--- src/rtl/mod_n_cntr.sv ---
// mod_n_cntr: modulo-N up/down counter with synchronous clear and load,
// an optional saturating mode, and a combinational terminal-count output
// for cascading. When a wrap or an out-of-range load happens, a one-cycle
// registered pulse is raised on wrap or ld_err.
module mod_n_cntr #(
  parameter int WIDTH    = 4,
  parameter int MODULUS  = 12,
  parameter bit SATURATE = 1'b0
) (
  input  logic             clk,
  input  logic             rstb,
  input  logic             cnt_en,
  input  logic             up_dn,
  input  logic             clr,
  input  logic             ld,
  input  logic [WIDTH-1:0] ld_val,
  output logic [WIDTH-1:0] count,
  output logic             y,
  output logic             wrap,
  output logic             ld_err
);

  // An illegal modulus cannot be handled at run time, so elaboration stops.
  generate
    if ((MODULUS < 32'sd2) || (MODULUS > (32'sd2 ** WIDTH))) begin : g_bad_modulus
      $error("mod_n_cntr: MODULUS=%0d outside 2..2**WIDTH", MODULUS);
    end
  endgenerate

  // The highest legal count. When MODULUS == 2**WIDTH this value is all
  // ones, so stepping up from it overflows to zero in the usual binary way.
  localparam logic [WIDTH-1:0] TERM_UP  = WIDTH'(MODULUS - 32'sd1);
  localparam logic [WIDTH-1:0] ZERO     = {WIDTH{1'b0}};
  localparam logic [WIDTH-1:0] ONE      = {{(WIDTH-1){1'b0}}, 1'b1};
  // The modulus is widened by one bit so that MODULUS == 2**WIDTH can
  // still be represented in the load range compare.
  localparam logic [WIDTH:0]   MOD_EXT  = (WIDTH+1)'(MODULUS);

  logic [WIDTH-1:0] count_q, count_d;
  logic             wrap_q, wrap_d;
  logic             ld_err_q, ld_err_d;
  logic             at_term_s;

  // Detect that the count sits at the terminal value for the current direction.
  always_comb begin
    at_term_s = 1'b0;
    if (up_dn) begin
      at_term_s = (count_q == TERM_UP);
    end else begin
      at_term_s = (count_q == ZERO);
    end
  end

  // Work out the next count and pulses. Priority is clear, then load, then count, then hold.
  always_comb begin
    count_d  = count_q;
    wrap_d   = 1'b0;
    ld_err_d = 1'b0;
    if (clr) begin
      count_d = ZERO;
    end else if (ld) begin
      if ({1'b0, ld_val} < MOD_EXT) begin
        count_d = ld_val;
      end else begin
        count_d  = TERM_UP;
        ld_err_d = 1'b1;
      end
    end else if (cnt_en) begin
      if (at_term_s) begin
        if (SATURATE) begin
          count_d = count_q;
        end else begin
          count_d = up_dn ? ZERO : TERM_UP;
          wrap_d  = 1'b1;
        end
      end else begin
        count_d = up_dn ? (count_q + ONE) : (count_q - ONE);
      end
    end else begin
      count_d = count_q;
    end
  end

  // State register. Reset is asynchronous, so it clears without waiting for a clock edge.
  always_ff @(posedge clk or negedge rstb) begin
    if (!rstb) begin
      count_q  <= ZERO;
      wrap_q   <= 1'b0;
      ld_err_q <= 1'b0;
    end else begin
      count_q  <= count_d;
      wrap_q   <= wrap_d;
      ld_err_q <= ld_err_d;
    end
  end

  // y carries out combinationally so counters can be cascaded with no extra cycle of delay.
  always_comb begin
    y = cnt_en & at_term_s;
  end

  assign count  = count_q;
  assign wrap   = wrap_q;
  assign ld_err = ld_err_q;

endmodule

--- config.mk ---
export PLATFORM = asap7
export DESIGN_NAME = mod_n_cntr
export DESIGN_NICKNAME = d
export VERILOG_FILES = /design/src/rtl/mod_n_cntr.sv
export SDC_FILE = /design/constraint.sdc
export NUM_CORES = 1
export LEC_CHECK = 0
export BUFFER_PORTS_ARGS = -buffer_cell BUFx2_ASAP7_75t_R
export CORE_MARGIN = 2.5
export CORE_UTILIZATION = 32
export CORNER = TC
export DETAILED_ROUTE_END_ITERATION = 8
export PLACE_DENSITY = 0.63
export RECOVER_POWER = 50
export REMOVE_ABC_BUFFERS = 1
export SLEW_MARGIN = 20
export SYNTH_ARGS = -nofsm -noshare
export SYNTH_HDL_FRONTEND = slang
export SYNTH_SLANG_ARGS = --single-unit
--- constraint.sdc ---
# times in ps, capacitances in fF
create_clock -name clk -period 255 [get_ports clk]
set_clock_uncertainty 10 [all_clocks]
set_input_delay 25.5 -clock clk [delete_from_list [all_inputs] [get_ports clk]]
set_output_delay 25.5 -clock clk [all_outputs]
set_load 0.5 [all_outputs]
==> out/results.txt, run 1 <==
First-pass DRT Iterations = 2
Synth Instances = 66
DR vias/cell = 5.06
hold violation count in the final report = 0
clk root buf = BUFx2
post-layout min period = 246 ps
Post-Place Cells = 119
Mapped Area = 8.33 um^2
RSZ-0062 raised after global routing = no
worst skew pair latency = 36 ps
hpwl dp = 152 um
M3 WL = 72 um
crit-path max FO = 7
Ys Warns = 1
Total GRT Usage = 0.0225
# setup viols final = 0
commonest non-fill, non-tap cell in the layout = BUFx2
Wirelength per Cell = 1.41 um
# DRC = 0
Die Wd = 10.1 um
critical path class = flip-flop to output pin
status = finished, final reports clean
GR Util M3 = 0.0356
Clock Path Buffers = 2
worst slew pin tran = 77.0 ps
fmax = 4070 MHz
vias = 663
Antenna Nets Post-Route = 0
Finished Layout Cells = 131
hold slack = 4.36 ps
Seq/Total Area, Yosys = 0.273
Clock transition at path regs = 13 ps
routed wl M4 = 25 um
DRT M2 WL = 66 um
most frequent cells in the layout = 23 x BUFx2, 8 x INVx1, 6 x OA21x2, 6 x DFFASRHQNx1, 6 x TIEHIx1
CP Data Arrival Time = 210 ps
number of global-route vias before repair = 646
# H-tree levels = 1
gpl congestion = 0.473
largest net degree at the start of global routing = 12
library cells used by synthesis = 27
DP Worst Slack = 27.5 ps
Die Ht = 10.1 um
Final Worst Setup Slack = 9.43 ps
max-slew violation count = 0
VDD IR-drop max = 2.58 mV
global-route wire length before repair = 286 um
CP required = 220 ps
#FFs+latches synth = 6
most used routing layer = M2
Leak = 7.98 nW
Std-Cell Core Area = 24.4 um^2
I/O Pins = 17
Final Cycle Share = 0.963
CP Capture Type = output pin
M2 Use GR = 0.0418
CP startpoint kind = flip-flop
number of diodes = 0
M4 GRT Util = 0.0196
Initial Util = 0.341
clk sinks = 6
die area = 102 um^2
final net count = 107
relative slew slack = 0.759
share of layout cells above drive strength 1 = 0.516
FP Rows = 18
I/O Buffers = 16
Area Growth Syn to Fin = 34.0%
pwr dens = 7200 nW/um^2
maxcap violations = 0
Mean Syn Cell Area = 0.126 um^2
total CTS buffers = 3
DRT iter0 DRCs = 1
final wirelength = 185 um
Min-Delay Path Class = input port to async pin
clock tree from TritonCTS = built
Fin Setup TNS = 0 ps
Remaining Overflow, GRT = 0
[registers in the layout (all words and copies together), names as in the netlist]
name / count
ld_err: 1
wrap: 1
count: 4
[final timing paths]
check | cells past startpoint | startpoint | endpoint | slack (ps)
min in group clk | 2 | ld | ld_err | 14
worst max register to register | 6 | count[0] | count[2] | 29
worst min register to register | 2 | count[1] | wrap | 90
max in group asynchronous | 3 | rstb | wrap | 215
worst min-delay path | 3 | rstb | ld_err | 4
worst max-delay path | 5 | count[0] | y | 9
[where the power goes]
group,switching [mW],leakage [nW],total [mW],internal [mW]
registers,0.00241,0.931,0.0232,0.0207
clock network,0.00983,0.205,0.0217,0.0119
logic,0.0162,6.85,0.0354,0.0191
[Yosys cell counts]
master | number | share of area
OA21x2 | 6 | 0.074
INVx4 | 1 | 0.011
INVx6 | 1 | 0.014
AND4x1 | 3 | 0.037
NOR2x1 | 4 | 0.042
BUFx12f | 1 | 0.032
TIEHIx1 | 1 | 0.0053
INVx3 | 1 | 0.0088
NOR2x2 | 1 | 0.018
OR2x2 | 1 | 0.011
AO32x1 | 1 | 0.014
BUFx2 | 2 | 0.018
AO21x1 | 3 | 0.032
XNOR2x1 | 1 | 0.021
OA211x2 | 2 | 0.028
AOI22x1 | 1 | 0.018
AND3x1 | 2 | 0.021
DFFASRHQNx1 | 6 | 0.27
OR4x1 | 3 | 0.037
BUFx6f | 2 | 0.035
AOI221x1 | 1 | 0.025
NAND2x1 | 2 | 0.021
AND2x2 | 4 | 0.042
OR3x1 | 5 | 0.053
XNOR2x2 | 1 | 0.019
OA31x2 | 2 | 0.053
INVx1 | 8 | 0.042
[area by class of cell]
type	instances	area [um^2]
Tie cell	6	0.262
Fill cell	144	13.3
Multi-Input combinational cell	43	4.68
Tap cell	36	1.05
Clock buffer	3	0.219
Sequential cell	6	2.27
Timing Repair Buffer	26	2.04
Inverter	11	0.627
[stage by stage]
step | power [mW] | util | area, um^2
floorplan | 0.0445 | - | 7.84
global placement | 0.0544 | 0.416 | 10.1
detailed placement | 0.0545 | 0.416 | 10.1
CTS | 0.0783 | 0.440 | 10.7
global route | 0.0840 | 0.457 | 11.2
finish | 0.0803 | 0.457 | 11.2
[cell families (layout without fill, tap and decap cells)]
| family | Yosys count | in the layout | share of synthesized area |
|---|---|---|---|
| other cells | 1 | 6 | 0.00525 |
| xor+xnor | 2 | 2 | 0.0403 |
| simple gates | 25 | 25 | 0.280 |
| compound gates | 16 | 16 | 0.242 |
| flops | 6 | 6 | 0.273 |
| buf+inv | 16 | 40 | 0.159 |
[repair_timing]
action / 4_1_cts / 5_1_grt
gates resized for setup: 2 / 0
endpoints found under the hold margin: 7 / 1
hold buffers: 3 / 1
endpoints found under the setup margin: 1 / 1
setup buffers: 1 / 4
[layer usage]
layer / up-vias / share of wire
M6: 0 / 0
M4: 13 / 0.14
M5: 0 / 0.11
M2: 343 / 0.36
M1: 275 / -
M7: - / 0
M3: 32 / 0.39
[worst max-delay path, stage by stage, from the launching register on]
cell and delay (ps):
DFFASRHQNx1 60, BUFx6f 25, OR3x1 34, NOR2x1 14, OA21x2 23, BUFx2 17
(Power assumes the default switching activity.)
==> run 2: changes to the inputs <==
==> constraint.sdc (replaced) <==
# times in ps, capacitances in fF
create_clock -name clk -period 250 [get_ports clk]
set_clock_uncertainty 10 [all_clocks]
set_input_delay 25 -clock clk [delete_from_list [all_inputs] [get_ports clk]]
set_output_delay 25 -clock clk [all_outputs]
set_load 0.5 [all_outputs]
==> out/results.txt, run 2 (synthesis gave the netlist of run 1 again) <==
worst skew pair latency = 36 ps (about the same)
clk sinks = 6 (unchanged)
Post-Place Cells = 119 (unchanged)
flop-to-flop setup slack = 15 ps (was 29 ps)
RSZ-0062 raised after global routing = no (unchanged)
Total GRT Usage = 0.0230 (was 0.0225)
critical path class = flip-flop to output pin (unchanged)
maxcap violations = 0 (unchanged)
dpl cell area = 10.1 um^2 (unchanged)
number of diodes = 0 (unchanged)
CP required = 215 ps (was 220 ps)
pwr dens = 7370 nW/um^2 (was 7200 nW/um^2)
I/O Pins = 17 (unchanged)
# setup viols final = 0 (unchanged)
worst slew pin tran = 76.0 ps (was 77.0 ps)
CP Data Arrival Time = 207 ps (was 210 ps)
Clock transition at path regs = 14 ps (was 13 ps)
CP Buf/Inv Count = 2 (unchanged)
clock tree from TritonCTS = built (unchanged)
Area Growth Syn to Fin = 30.8% (was 34.0%)
VDD IR-drop max = 2.59 mV (was 2.58 mV)
critical register-to-register path startpoint = count[0] (unchanged)
largest net degree at the start of global routing = 12 (unchanged)
CP Capture Point = y (unchanged)
# DRC = 0 (unchanged)
# H-tree levels = 1 (unchanged)
Antenna Nets Post-Route = 0 (unchanged)
relative slew slack = 0.762 (was 0.759)
status = finished, final reports clean (unchanged)
delay-heaviest family, CP = flip-flops (unchanged)
Wirelength per Cell = 1.42 um (was 1.41 um)
gpl congestion = 0.472 (was 0.473)
final net count = 104 (was 107)
commonest non-fill, non-tap cell in the layout = BUFx2 (unchanged)
Min-Delay Path Class = input port to async pin (unchanged)
post-layout instance area = 10.9 um^2 (was 11.2 um^2)
Remaining Overflow, GRT = 0 (unchanged)
Crit-path slowest cell = DFFASRHQNx1 (unchanged)
global-route wire length before repair = 290 um (was 286 um)
post-layout min period = 242 ps
max-slew violation count = 0 (unchanged)
r2r endpoint = count[1] (was count[2])
Leak = 7.63 nW (was 7.98 nW)
worst path cell trace = BUFx6f > OR3x1 > NOR2x1 > OA21x2 > BUFx2 (unchanged)
Largest stage delay, worst path = 60 ps (about the same)
total power = 0.0802 mW (was 0.0803 mW)
Crit path depth = 5 (unchanged)
crit-path max FO = 3 (was 7)
Die Ht = 10.1 um (unchanged)
Initial Util = 0.341 (unchanged)
worst setup path startpoint = count[0] (unchanged)
Final Cycle Share = 0.967
DR vias/cell = 5.29 (was 5.06)
most frequent cells in the layout = 23 x BUFx2, 8 x INVx1, 6 x OA21x2, 6 x DFFASRHQNx1, 6 x TIEHIx1 (unchanged)
max reg flops = 4 (unchanged)
number of global-route vias before repair = 649 (was 646)
fmax = 4140 MHz
DRT iter0 DRCs = 18 (was 1)
CP Capture Type = output pin (unchanged)
hold violation count in the final report = 0 (unchanged)
clk root buf = BUFx2 (unchanged)
total CTS buffers = 3 (unchanged)
final wirelength = 182 um (was 185 um)
Die Wd = 10.1 um (unchanged)
vias = 677 (was 663)
First-pass DRT Iterations = 2 (unchanged)
Clock Path Buffers = 2 (unchanged)
Fin Setup TNS = 0 ps (unchanged)
FP Rows = 18 (unchanged)
Reg2Reg Depth = 6 (unchanged)
Std-Cell Core Area = 24.4 um^2 (unchanged)
hpwl dp = 154 um (was 152 um)
die area = 102 um^2 (unchanged)
I/O Buffers = 16 (unchanged)
Finished Layout Cells = 128 (was 131)
CP startpoint kind = flip-flop (unchanged)
share of layout cells above drive strength 1 = 0.500 (was 0.516)
-- run 2: changes by cell type in the layout (fill, tap and decap cells not counted), sizes merged --
cell and delta:
BUF -3
-- run 2: area by class of cell --
| cell class | count | area [um^2] |
|---|---|---|
| sequential | 6 | 2.27 |
| timing repair buffer | 23 | 1.78 |
| multi-input combinational | 43 | 4.68 |
| tie | 6 | 0.262 |
| fill | 140 | 13.5 |
| inverter | 11 | 0.627 |
| clock buffer | 3 | 0.219 |
| tap | 36 | 1.05 |
-- run 2: timing repair --
item	in CTS	in global routing
gates resized for setup	2	0
endpoints found under the setup margin	1	0
setup buffers	2	0
endpoints found under the hold margin	7	1
hold buffers	3	1
-- run 2: per-stage QoR --
| step | setup slack, ps | util | hold WS [ps] |
|---|---|---|---|
| 2_1_floorplan | 17.2 | - | -6.16 |
| 3_3_place_gp | 25.9 | 0.416 | 12.7 |
| 3_5_place_dp | 22.7 | 0.416 | 13.0 |
| 4_1_cts | 6.83 | 0.443 | 0.273 |
| 5_1_grt | 0.0716 | 0.446 | 2.11 |
| 6_report | 8.23 | 0.446 | 3.02 |
-- run 2: where the power goes --
part / switching, mW / internal, mW / leakage [nW]
registers: 0.00244 / 0.0212 / 0.931
clock network: 0.0102 / 0.0122 / 0.205
logic: 0.0163 / 0.0180 / 6.49
-- run 2: worst register-to-register path, stage delays in order (launching register included) --
cell         delay [ps]
DFFASRHQNx1          58
BUFx6f               20
BUFx3                28
XNOR2x1              30
OA31x2               31
OA21x2               20
OA21x2               20
-- run 2: layer usage --
metal	GRT usage	wire [um]
M2	0.0411	60
M3	0.0380	73
M4	0.0209	29
M5	0.0154	18
M6	0	0
M7	0	0
-- run 2: worst min-delay path by stage --
stage / cells past startpoint / endpoint
final: 3 / ld_err
after global routing: 3 / count[1]
after CTS: 2 / ld_err
after detailed placement: 1 / ld_err
after global placement: 1 / ld_err
after floorplan: 0 / count[0]
==> run 3: changes to the inputs <==
--- a/config.mk
+++ b/config.mk
@@ -9,10 +9,12 @@
 export CORE_MARGIN = 2.5
 export CORE_UTILIZATION = 32
 export CORNER = TC
+export CTS_CLUSTER_DIAMETER = 8
 export DETAILED_ROUTE_END_ITERATION = 8
-export PLACE_DENSITY = 0.63
+export PLACE_DENSITY = 0.65
 export RECOVER_POWER = 50
 export REMOVE_ABC_BUFFERS = 1
+export SETUP_SLACK_MARGIN = 15.0
 export SLEW_MARGIN = 20
 export SYNTH_ARGS = -nofsm -noshare
 export SYNTH_HDL_FRONTEND = slang
==> constraint.sdc (replaced) <==
# times in ps, capacitances in fF
create_clock -name clk -period 220 [get_ports clk]
set_clock_uncertainty 10 [all_clocks]
set_input_delay 22 -clock clk [delete_from_list [all_inputs] [get_ports clk]]
set_output_delay 22 -clock clk [all_outputs]
set_load 0.5 [all_outputs]
==> out/results.txt, run 3 (synthesis gave the netlist of run 1 again) <==
fmax = 4190 MHz
# H-tree levels = 1 (unchanged)
VDD IR-drop max = 3.03 mV (was 2.59 mV)
filler cell count in the final layout = 153 (was 140)
worst slew pin tran = 63.3 ps (was 76.0 ps)
Final Cycle Share = 1.09
violated checks = hold timing, setup timing
FP Rows = 18 (unchanged)
Die Ht = 10.1 um (unchanged)
max-slew violation count = 0 (unchanged)
CP required = 188 ps (was 215 ps)
maxcap violations = 0 (unchanged)
I/O Buffers = 16 (unchanged)
M3 WL = 85 um (was 73 um)
Reg2Reg Depth = 6 (unchanged)
clk root buf = BUFx2 (unchanged)
critical path class = flip-flop to output pin (unchanged)
I/O Pins = 17 (unchanged)
Total GRT Usage = 0.0239 (was 0.0230)
routed wl M4 = 27 um (was 29 um)
clock tree from TritonCTS = built (unchanged)
share of layout cells above drive strength 1 = 0.521 (was 0.500)
final wirelength = 189 um (was 182 um)
final net count = 108 (was 104)
Finished Layout Cells = 132 (was 128)
Final Worst Setup Slack = -18.8 ps (was 8.23 ps)
Initial Util = 0.341 (unchanged)
number of diodes = 0 (unchanged)
critical register-to-register path startpoint = count[0] (unchanged)
vias = 687 (was 677)
die area = 102 um^2 (unchanged)
worst setup path startpoint = count[0] (unchanged)
worst skew pair latency = 36 ps (about the same)
RSZ-0062 raised after global routing = yes (was no)
DRT iter0 DRCs = 3 (was 18)
hold slack = -0.271 ps (was 3.02 ps)
Std-Cell Core Area = 24.4 um^2 (unchanged)
clk sinks = 6 (unchanged)
post-layout min period = 239 ps
Die Wd = 10.1 um (unchanged)
DP Worst Slack = 11.0 ps (was 22.7 ps)
total CTS buffers = 3 (unchanged)
largest net degree at the start of global routing = 10 (was 12)
max reg flops = 4 (unchanged)
Min-Delay Path Class = input port to async pin (unchanged)
crit-path max FO = 4 (was 3)
First-pass DRT Iterations = 3 (was 2)
# setup viols final = 4 (was 0)
CP Capture Type = output pin (unchanged)
total power = 0.0952 mW (was 0.0802 mW)
CP startpoint kind = flip-flop (unchanged)
hpwl dp = 158 um (was 154 um)
status = complete, but fails checks (was finished, final reports clean)
most frequent cells in the layout = 22 x BUFx2, 8 x INVx1, 6 x OA21x2, 6 x DFFASRHQNx1, 6 x TIEHIx1 (was 23 x BUFx2, 8 x INVx1, 6 x OA21x2, 6 x DFFASRHQNx1, 6 x TIEHIx1)
global-route wire length before repair = 305 um (was 290 um)
Post-Place Cells = 122 (was 119)
Leak = 8.51 nW (was 7.63 nW)
# DRC = 0 (unchanged)
number of global-route vias before repair = 677 (was 649)
CP Data Arrival Time = 207 ps (about the same)
Clock Path Buffers = 2 (unchanged)
Wirelength per Cell = 1.43 um (was 1.42 um)
hold violation count in the final report = 6 (was 0)
DR vias/cell = 5.20 (was 5.29)
Remaining Overflow, GRT = 0 (unchanged)
gpl congestion = 0.452 (was 0.472)
Area Growth Syn to Fin = 36.6% (was 30.8%)
commonest non-fill, non-tap cell in the layout = BUFx2 (unchanged)
DRT M2 WL = 61 um (was 60 um)
final core area utilization = 0.466 (was 0.446)
pwr dens = 8370 nW/um^2 (was 7370 nW/um^2)
DR top layer = M5 (unchanged)
Antenna Nets Post-Route = 0 (unchanged)
relative slew slack = 0.802 (was 0.762)
Clock transition at path regs = 13 ps (was 14 ps)
run 3: timing repair:
item / in CTS / in global routing
endpoints found under the setup margin: 3 / 6
gates resized for setup: 1 / 0
setup buffers: 3 / 0
endpoints found under the hold margin: 7 / 0
hold buffers: 4 / 0
pin swaps: 2 / 0
run 3: final timing paths:
kind / to / slack, ps
max: y / -19
min reg2reg: count[2] / 94
min: count[3] / -0.3
max reg2reg: count[1] / -12
min in group clk: count[1] / 12
max in group asynchronous: count[1] / 186
run 3: cell type report:
class,instances,area [um^2],share of cell area
multi-input combinational,43,4.68,0.412
inverter,11,0.627,0.0551
sequential,6,2.27,0.200
timing repair buffer,27,2.26,0.199
clock buffer,3,0.219,0.0192
tap,36,1.05,0.0923
tie,6,0.262,0.0231
run 3: critical path: stages (launching register included):
cell,delay (ps)
DFFASRHQNx1,60
BUFx6f,23
OR3x1,31
NOR2x1,15
OA21x2,25
BUFx3,16
run 3: report_power, final:
group | switching [mW] | internal, mW
clock | 0.0118 | 0.0138
sequential | 0.00177 | 0.0240
combinational | 0.0204 | 0.0234
run 3: layer usage:
layer	up-vias	track usage
M5	0	0.0134
M1	277	-
M4	13	0.0200
M6	0	0
M2	362	0.0414
M7	-	0
M3	35	0.0438
run 3: per-stage QoR:
stage / setup TNS, ps / cell area, um^2
floorplan: -21.2 / 7.84
global placement: 0 / 10.6
detailed placement: 0 / 10.6
CTS: -47.2 / 11.4
global route: -63.3 / 11.4
finish: -47.9 / 11.4
